$ cat src/rtl/inst_encoder_loader.sv
// inst_encoder_loader
//   Accepts decoded instruction fields over a valid/ready handshake, encodes
//   each one into a 16-bit instruction word, and writes it to instruction
//   memory at consecutive addresses starting from 0.
//
// Ports
//   clk, rst            clock; asynchronous active-high reset
//   start               open a load session (ignored while loading)
//   in_valid/in_ready   field handshake; a transfer happens when both are high
//   mnem,rs,rt,rd,imm   instruction fields (mnem 0..16 legal, 17..31 illegal)
//   mem_we/addr/wdata   registered one-cycle write port to instruction memory
//   words               words written during the current session
//   busy, done          session in progress / session ended on HALT
//   err                 00 ok, 01 illegal mnem, 10 memory full before HALT
module inst_encoder_loader #(
  parameter int ADDR_W = 6
) (
  input  logic              clk,
  input  logic              rst,
  input  logic              start,
  input  logic              in_valid,
  output logic              in_ready,
  input  logic [4:0]        mnem,
  input  logic [2:0]        rs,
  input  logic [2:0]        rt,
  input  logic [2:0]        rd,
  input  logic [5:0]        imm,
  output logic              mem_we,
  output logic [ADDR_W-1:0] mem_addr,
  output logic [15:0]       mem_wdata,
  output logic [ADDR_W:0]   words,
  output logic              busy,
  output logic              done,
  output logic [1:0]        err
);

  typedef enum logic [1:0] {S_IDLE, S_LOAD, S_DONE, S_ERR} state_t;

  state_t              r_state, w_state_nxt;
  logic [ADDR_W-1:0]   r_cnt;
  logic [ADDR_W:0]     r_words;
  logic                r_we;
  logic [ADDR_W-1:0]   r_addr;
  logic [15:0]         r_wdata;
  logic [1:0]          r_err;

  logic                w_legal, w_halt, w_accept, w_restart, w_last;
  logic [15:0]         w_enc;

  // Encoder: pure function of the current fields
  always_comb begin
    w_legal = 1'b1;
    w_halt  = 1'b0;
    w_enc   = 16'h0000;
    case (mnem)
      5'd0, 5'd1, 5'd5, 5'd6: w_enc = {4'b1111, rs, rt,     rd, mnem[2:0]};
      5'd2, 5'd3, 5'd4:       w_enc = {4'b1111, rs, 3'b000, rd, mnem[2:0]};
      5'd7:  w_enc = {4'b0010, rs, rt, imm};
      5'd8:  w_enc = {4'b0100, rs, rt, imm};
      5'd9:  w_enc = {4'b0101, rs, rt, imm};
      5'd10: w_enc = {4'b0110, rs, rt, imm};
      5'd11: w_enc = {4'b0111, rs, rt, imm};
      5'd12: w_enc = {4'b1000, rs, rt, imm};
      5'd13: w_enc = {4'b1001, rs, rt, imm};
      5'd14: w_enc = {4'b1010, rs, 3'b000, imm};
      5'd15: w_enc = {4'b1011, rs, 3'b000, imm};
      5'd16: begin w_enc = 16'h0001; w_halt = 1'b1; end
      default: w_legal = 1'b0;
    endcase
  end

  assign w_accept  = in_valid && (r_state == S_LOAD);
  assign w_restart = start && (r_state != S_LOAD);
  assign w_last    = (r_cnt == {ADDR_W{1'b1}});

  always_comb begin
    w_state_nxt = r_state;
    case (r_state)
      S_LOAD: begin
        if (w_accept) begin
          if (!w_legal)    w_state_nxt = S_ERR;
          else if (w_halt) w_state_nxt = S_DONE;
          else if (w_last) w_state_nxt = S_ERR;
        end
      end
      default: if (start) w_state_nxt = S_LOAD;
    endcase
  end

  always_ff @(posedge clk or posedge rst) begin
    if (rst) begin
      r_state <= S_IDLE;
      r_cnt   <= '0;
      r_words <= '0;
      r_we    <= 1'b0;
      r_addr  <= '0;
      r_wdata <= '0;
      r_err   <= 2'b00;
    end else begin
      r_state <= w_state_nxt;
      r_we    <= 1'b0;
      if (w_restart) begin
        r_cnt   <= '0;
        r_words <= '0;
        r_err   <= 2'b00;
      end else if (w_accept) begin
        if (!w_legal) begin
          r_err <= 2'b01;
        end else begin
          r_we    <= 1'b1;
          r_addr  <= r_cnt;
          r_wdata <= w_enc;
          r_cnt   <= r_cnt + ADDR_W'(1);
          r_words <= r_words + (ADDR_W+1)'(1);
          // HALT into the last slot is a clean finish, not an overflow
          if (!w_halt && w_last) r_err <= 2'b10;
        end
      end
    end
  end

  assign in_ready  = (r_state == S_LOAD);
  assign busy      = (r_state == S_LOAD);
  assign done      = (r_state == S_DONE);
  assign mem_we    = r_we;
  assign mem_addr  = r_addr;
  assign mem_wdata = r_wdata;
  assign words     = r_words;
  assign err       = r_err;

endmodule

$ cat config.mk
export PLATFORM = ihp-sg13g2
export DESIGN_NAME = inst_encoder_loader
export DESIGN_NICKNAME = d
export VERILOG_FILES = /design/src/rtl/inst_encoder_loader.sv
export SDC_FILE = /design/constraint.sdc
export NUM_CORES = 1
export LEC_CHECK = 0
export ABC_AREA = 1
export CELL_PAD_IN_SITES_DETAIL_PLACEMENT = 1
export CELL_PAD_IN_SITES_GLOBAL_PLACEMENT = 2
export CORE_MARGIN = 24
export CORE_UTILIZATION = 39
export DETAILED_ROUTE_END_ITERATION = 8
export DONT_BUFFER_PORTS = 1
export PLACE_DENSITY = 0.91
export SYNTH_ARGS = -nofsm -noshare
export SYNTH_HDL_FRONTEND = slang
export SYNTH_SLANG_ARGS = --single-unit
export TNS_END_PERCENT = 5
$ cat constraint.sdc
create_clock -name clk -period 1.3 [get_ports clk]
set_input_delay 0.065 -clock clk [delete_from_list [all_inputs] [get_ports clk]]
set_output_delay 0.065 -clock clk [all_outputs]
set_load 0.1 [all_outputs]
==> results.cfg, run 1 <==
[power]
power_density_nw_per_um2 = 1244
p_leak_uw = 0.2724
peakVddDrop_mv = 6.865
totalPowerFinal_uw = 5186

[critical_path]
rrSetupSlack_ns = 0.13
reg2regPathDepth = 10
crit_end = r_cnt[3]
path_buf_inv = 4
worstSetupStartpointType = flop
path_max_fanout = 7
cp_top_family = simple AND/OR/NAND/NOR gates
cp-end-kind = flop
path_cells = inv_4, nor3_2, nor2b_2, buf_2, inv_8, buf_4, nor2_2, nand2_1, nand2_1, nor2_1
cp_slowest_cell = dfrbpq_1
critPathMostFrequentCell = nand2_1
r2r_end = r_cnt[3]
crit_cells = 10
cp.required_ns = 1.41
crit_path_max_incr_delay_ns = 0.24
arrival_ns = 1.28
crit_start = r_state[0]
r2r-start = r_state[0]
worstSetupPathType = reg -> reg

[placed_design]
dp_hpwl_mm = 6.149
gp_congestion = 0.4980
dp_cells = 264
dpl_cell_area_um2 = 3808
io_buffer_count = 0

[synthesis]
avgSynthCellArea_um2 = 16.30
synth_area_leaders = dfrbpq_1 (55%), nand2_1 (6.7%), a21oi_1 (6.3%)
yosysTopAreaCellShare_pct = 54.63
yosysTopAreaCell = dfrbpq_1
yosysWarnings = 1
ys_seq_elements = 40
synth_xor_area_share_pct = 0
muxShareOfSynthArea_pct = 1.113
synth_area_um2 = 3587
ys_types = 26
synth_comb_area_leader = simple AND/OR/NAND/NOR gates
synth-compound-area-share_pct = 11.93
synthCells = 220
syn_nets = 244
ys_seq_area_share_pct = 54.63
yosys.area_share.simple_pct = 22.41

[sta]
rsz0062_at_grt = false
fin_crit_ns = 1.173
finalSetupViolCount = 0
clock_skew_ns = 0.005550
max_freq_mhz = 852.2
drv_fanout = 0
hold_violations = 0
max_slew_margin_pct = 81.17
min_period_over_period_pct = 90.26
worst-slew-pin-transition_ns = 0.4721
slew_viol_final = 0
fin_tns_setup_ns = 0

[grt]
grt_use_total_pct = 5.526
grt_max_degree = 9
grt_pass1_wl_mm = 12.20
grt-ovfl-total = 0
grt_use_metal2_pct = 14.63
first_global_vias = 1846
antenna_found_initial = 0
metal3_usage_pct = 8.164
grt.busiest_layer = Metal2
grt_util_metal4_pct = 0.09128

[clock_tree]
cts_root_buf = buf_4
h-tree-depth = 3
clk_latency_ns = 0.22
cts_tree = built
clkSinkCount = 40
cts_setup_buffers = 0
numCtsBuffers = 9
clk_transition_reported_paths_ns = 0.04
cts_buffer_depth = 2

[job]
cap_viol_max_count = 0

[finish]
drive_above_1_share_pct = 10.10
mostFrequentLayoutCells = buf_1 (47), dfrbpq_1 (40), nand2_1 (33)
diodes = 0
layout.nets = 313
final_common_cell = buf_1
area_growth_pct = 16.19
fin_cells = 287
stdcell_area_um2 = 4168

[floorplan]
io_pins = 59
rows = 24
dieWidth_um = 143.9
core_area_um2 = 8666
start_util_pct = 41.39
fp.dieH_um = 143.9
die_area_um2 = 20710
tap_cells = 0

[detailed_routing]
vias = 1680
drt_iter0_markers = 146
ant_nets = 0
first_pass_iters = 4
routed_wl_mm = 7.785
wire_per_inst_um = 27.13
routed_via_density = 5.854
drc = 0

[hold_path]
hp-class = in -> reg

[run_status]
outcome = finished clean
layer usage:
metal | vias to the layer above | routed length, um
Metal5 | - | 0
Metal4 | 0 | 122
Metal3 | 17 | 3321
Metal2 | 779 | 4342
Metal1 | 884 | -
cells in the mapped netlist:
cell type / count
o21ai_1: 14
inv_8: 1
nand2_1: 33
a22oi_1: 3
a21oi_2: 2
buf_2: 1
nor3_1: 2
dfrbpq_1: 40
buf_1: 1
nand2b_1: 3
nand2_2: 1
inv_4: 1
nand2b_2: 1
a21oi_1: 25
nor2b_2: 2
buf_16: 1
nor2_1: 26
mux2_2: 2
inv_1: 27
buf_8: 5
nand4_1: 1
nor2_2: 1
nor2b_1: 5
nand3_1: 18
a21o_1: 1
nor3_2: 3
where the power goes:
group / switching (uW) / internal, uW
clock network: 268 / 254
registers: 161 / 2240
logic: 1870 / 391
total: 2300 / 2890
layout make-up:
type / count / area, um^2
clock buffers: 9 / 130.6
fillers: 614 / 4498
inverters: 29 / 176.0
multi-input cells: 143 / 1276
flip-flops and latches: 40 / 1960
repair buffers: 66 / 626.0
registers in the layout, indices dropped and copies added (netlist names):
| signal | flops |
|---|---|
| err | 2 |
| mem_addr | 6 |
| mem_wdata | 16 |
| mem_we | 1 |
| r_cnt | 6 |
| r_state | 2 |
| words | 7 |
through the flow:
| step | util (%) | worst slack [ns] | hold slack [ns] |
|---|---|---|---|
| 3_3_place_gp | 43.95 | 0.2095 | 0.1440 |
| 4_1_cts | 47.91 | 0.1255 | 0.0002247 |
| 3_5_place_dp | 43.95 | 0.1506 | 0.1482 |
| 5_1_grt | 48.09 | 0.02772 | 0.008975 |
| 6_report | 48.09 | 0.1266 | 0.02317 |
| 2_1_floorplan | - | -0.01406 | 0.1388 |
worst register-to-register path: stages, from the launching register on:
cell,delay [ns]
dfrbpq_1,0.24
inv_4,0.05
nor3_2,0.10
nor2b_2,0.14
buf_2,0.15
inv_8,0.05
buf_4,0.09
nor2_2,0.07
nand2_1,0.08
nand2_1,0.06
nor2_1,0.04
cells by family (layout without fill, tap and decap cells):
kind of cell           after synthesis  in the layout
buffers and inverters               37            104
AO/OA/AOI/OAI                       45             45
flip-flops                          40             40
multiplexers                         2              2
AND/OR/NAND/NOR                     96             96
repair_timing:
item                                   CTS  global route
resized for setup                        0             0
endpoints found under the hold margin   13             1
hold buffers                            13             1
how the worst min path moves through the flow:
stage,start,endpoint,slack (ns),cells after the start
floorplan,start,r_state[1],0.14,1
global placement,start,r_state[1],0.14,1
detailed placement,start,r_state[1],0.15,1
CTS,rst,err[1],0.0002,1
global route,rd[0],mem_wdata[3],0.009,3
finish,rd[2],mem_wdata[5],0.02,3
(Power assumes the default switching activity.)
==> run 2: changes to the inputs <==
CORE_MARGIN = 30   (was 24)
==> results.cfg, run 2 (synthesis gave the netlist of run 1 again) <==
[hold_path]
hp-class = in -> reg

[detailed_routing]
ant_nets = 0
routed_via_density = 5.783
first_pass_iters = 4
routed_wl_mm = 7.940
wire_per_inst_um = 27.76
drc = 0
vias = 1654
drt_iter0_markers = 82

[clock_tree]
cts_tree = built
h-tree-depth = 3
clk_latency_ns = 0.23
clk_transition_reported_paths_ns = 0.04
numCtsBuffers = 9
clkSinkCount = 40
cts_buffer_depth = 2
cts_root_buf = buf_4

[floorplan]
die_area_um2 = 24310
tap_cells = 0
fp.dieH_um = 155.9
io_pins = 59
dieWidth_um = 155.9
start_util_pct = 39.74
core_area_um2 = 9027
rows = 25

[power]
peakVddDrop_mv = 9.088
seqPwrFrac_pct = 46.3
p_switching_uw = 2297
p_leak_uw = 0.2934
power_frac_clock_pct = 10.0
totalPowerFinal_uw = 5192
p_comb_share_pct = 43.7
p_int_uw = 2895
power_density_nw_per_um2 = 1246
switching_share_pct = 44.24

[sta]
hold_ws_ns = 0.01369
drv_fanout = 0
max_slew_margin_pct = 80.68
rsz0062_at_grt = false
fin_tns_setup_ns = 0
worst-slew-pin-transition_ns = 0.4843
slew_viol_final = 0
clock_skew_ns = 0.005405
min_period_over_period_pct = 87.00
finalSetupViolCount = 0
fin_crit_ns = 1.131
max_freq_mhz = 884.2
hold_violations = 0

[finish]
area_growth_pct = 16.19
final_util_pct = 46.17
mostFrequentLayoutCells = buf_1 (47), dfrbpq_1 (40), nand2_1 (33)
largest_reg_flops = 16
nFillCells = 652
drive_above_1_share_pct = 10.49
final_common_cell = buf_1
layout.nets = 312
diodes = 0

[grt]
antenna_found_initial = 0
grt_pass1_wl_mm = 11.98
first_global_vias = 1800
grt-ovfl-total = 0
grt_max_degree = 9
grt_use_total_pct = 4.544

[critical_path]
cp_slowest_cell = dfrbpq_1
worstSetupPathType = reg -> reg
crit_path_max_incr_delay_ns = 0.23
worstSetupStartpointType = flop
cp.required_ns = 1.40
path_cells = inv_4, nor3_2, nor2b_2, buf_8, buf_1, buf_2, nand3_1, nand2_1
arrival_ns = 1.23
path_max_fanout = 8
cp-end-kind = flop

[placed_design]
io_buffer_count = 0
gp_congestion = 0.5016
dp_hpwl_mm = 6.367

[run_status]
outcome = finished clean

[job]
cap_viol_max_count = 0
==> run 2: area by class of cell <==
class	count	area [um^2]	area share, %
clock buffers	9	130.6	3.135
inverters	29	176.0	4.223
multi-input cells	143	1276	30.61
flip-flops and latches	40	1960	47.02
repair buffers	65	626.0	15.02
==> run 2: stage by stage <==
step	cells	worst slack, ns	instance area (um^2)
5_1_grt	286	0.07080	4168
3_5_place_dp	265	0.2029	3841
3_3_place_gp	265	0.2346	3841
2_1_floorplan	220	-0.01406	3591
4_1_cts	286	0.1790	4168
6_report	286	0.1690	4168
==> run 2: path summary, 6_finish.rpt <==
kind                            depth (start not counted)          from      endpoint  slack, ns
worst max-delay path                                    8    r_state[0]  mem_wdata[8]       0.17
worst min-delay path                                    2        imm[4]  mem_wdata[4]       0.01
worst max register to register                          8    r_state[0]  mem_wdata[8]       0.17
worst min register to register                          2  mem_wdata[6]  mem_wdata[6]       0.29
max in group asynchronous                               3           rst   mem_addr[3]       0.84
min in group asynchronous                               1           rst    r_state[0]       0.09
==> run 2: critical path, delay by kind of cell (launching register included) <==
family        cells  cell delay [ns]
simple gates      4             0.39
flops             1             0.23
buf+inv           4             0.39
==> run 2: routing by layer <==
layer | track usage, % | wire [um]
Metal4 | 0.01878 | 36
Metal3 | 7.235 | 3553
Metal2 | 11.38 | 4350
Metal5 | 0 | 0
==> run 2: timing repair <==
action                                 CTS  global route
endpoints found under the hold margin   12             0
setup buffers                            0             0
resized for setup                        0             0
hold buffers                            12             0
==> run 2: power groups by stage <==
stage               Combinational [uW]  Clock [uW]  Sequential [uW]
floorplan                          679           0             3660
detailed placement                2270           0             2430
finish                            2270         522             2400
global placement                  2250           0             2410
global route                      2390         580             2450
CTS                               2300         535             2410
==> run 3: changes to the inputs <==
HOLD_SLACK_MARGIN = 0.08   (was default)
==> results.cfg, run 3 (synthesis gave the netlist of run 1 again) <==
[run_status]
outcome = finished clean

[sta]
worst-slew-pin-transition_ns = 0.4816
hold_violations = 0
fin_crit_ns = 1.245
slew_viol_final = 0
fin_tns_setup_ns = 0
fin_ws_ns = 0.05489
max_slew_margin_pct = 80.79
drv_fanout = 0
rsz0062_at_grt = false
clock_skew_ns = 0.007656
finalSetupViolCount = 0
min_period_over_period_pct = 95.78
max_freq_mhz = 803.1

[floorplan]
rows = 25
core_area_um2 = 9027
io_pins = 59
die_area_um2 = 24310
tap_cells = 0
start_util_pct = 39.74
fp.dieH_um = 155.9
dieWidth_um = 155.9

[grt]
grt_use_metal2_pct = 12.15
grt_max_degree = 9
grt.busiest_layer = Metal2
first_global_vias = 1900
grt_pass1_wl_mm = 12.78
metal3_usage_pct = 7.483
antenna_found_initial = 0
grt-ovfl-total = 0
grt_use_total_pct = 4.828
grt_util_metal4_pct = 0.2254

[finish]
stdcell_area_um2 = 4356
multi_input_area_um2 = 1283
largest_reg_flops = 16
seq_area_um2 = 1960
layout.nets = 323
final_util_pct = 48.26
diodes = 0
mostFrequentLayoutCells = buf_1 (46), dfrbpq_1 (40), nand2_1 (32)
fin_cells = 297
drive_above_1_share_pct = 11.11
nFillCells = 647
area_growth_pct = 21.45
final_common_cell = buf_1

[critical_path]
cp.required_ns = 1.40
cp_slowest_cell = dlygate4sd3_1
path_cells = dlygate4sd3_1, nor2_2, inv_1, nor2_1, a22oi_1, dlygate4sd3_1, a21oi_1
crit_path_max_incr_delay_ns = 0.42
cp-end-kind = flop
worstSetupPathType = in -> reg
critPathMostFrequentCell = dlygate4sd3_1
worstSetupStartpointType = input port
path_buf_inv = 3
path_max_fanout = 4
arrival_ns = 1.35
cp_top_family = buffers and inverters

[clock_tree]
cts_buffer_depth = 2
cts_root_buf = buf_4
clkSinkCount = 40
h-tree-depth = 3
clk_latency_ns = 0.23
numCtsBuffers = 9
clk_transition_reported_paths_ns = 0.05
cts_tree = built

[placed_design]
dp_hpwl_mm = 6.367
gp_congestion = 0.5016
pre_cts_ws_ns = 0.2029
dp_cells = 265
io_buffer_count = 0
dpl_cell_area_um2 = 3841

[power]
peakVddDrop_mv = 10.50
power_density_nw_per_um2 = 1205
p_leak_uw = 0.2834

[detailed_routing]
drt_iter0_markers = 82
ant_nets = 0
routed_via_density = 5.882
drc = 0
routed_wl_mm = 8.467
vias = 1747
first_pass_iters = 4
wire_per_inst_um = 28.51

[job]
cap_viol_max_count = 0

[hold_path]
hp-class = in -> async
run 3: cell types whose count changed in the layout (fill, tap and decap cells not counted), sizes merged:
cell,before,now
dlygate4sd3,12,23
run 3: per-layer routing:
layer / wire (um) / vias up
Metal3: 3699 / 18
Metal5: 0 / -
Metal1: - / 905
Metal4: 144 / 0
Metal2: 4623 / 824
run 3: cell type report:
class | count | area share, %
clock buffers | 9 | 2.999
multi-input cells | 143 | 29.45
flip-flops and latches | 40 | 44.98
inverters | 29 | 4.040
repair buffers | 76 | 18.53
run 3: power breakdown:
| group | switching (uW) | internal [uW] | total [uW] |
|---|---|---|---|
| Clock | 274 | 254 | 528 |
| Combinational | 1890 | 422 | 2310 |
| Sequential | 166 | 2240 | 2410 |
| Total | 2330 | 2920 | 5250 |
run 3: per-stage QoR:
| step | hold WS (ns) | total power, uW |
|---|---|---|
| floorplan | 0.1388 | 4342 |
| global placement | 0.1471 | 4660 |
| detailed placement | 0.1475 | 4702 |
| CTS | 0.08205 | 5271 |
| global route | 0.08142 | 5468 |
| finish | 0.08640 | 5250 |
run 3: final timing paths:
| kind | from | endpoint | slack (ns) | cells past startpoint |
|---|---|---|---|---|
| min reg2reg | mem_wdata[6] | mem_wdata[6] | 0.29 | 2 |
| min | rst | r_state[0] | 0.09 | 1 |
| min in group clk | mnem[0] | mem_wdata[12] | 0.09 | 3 |
| max | mnem[4] | mem_wdata[1] | 0.05 | 7 |
| max reg2reg | r_state[0] | mem_wdata[9] | 0.13 | 6 |
| max in group asynchronous | rst | mem_addr[3] | 0.84 | 3 |
run 3: timing repair:
action | CTS | global route
hold buffers | 23 | 0
setup endpoints to repair | 0 | 2
hold endpoints to repair | 18 | 0
setup buffers | 0 | 0
gates resized for setup | 0 | 3
run 3: worst register-to-register path, stage delays in order, from the launching register on:
cell and delay, ns:
dfrbpq_1 0.23, inv_4 0.04, nor3_2 0.10, buf_2 0.13, nand3_1 0.09, dlygate4sd3_1 0.41
o21ai_1 0.04
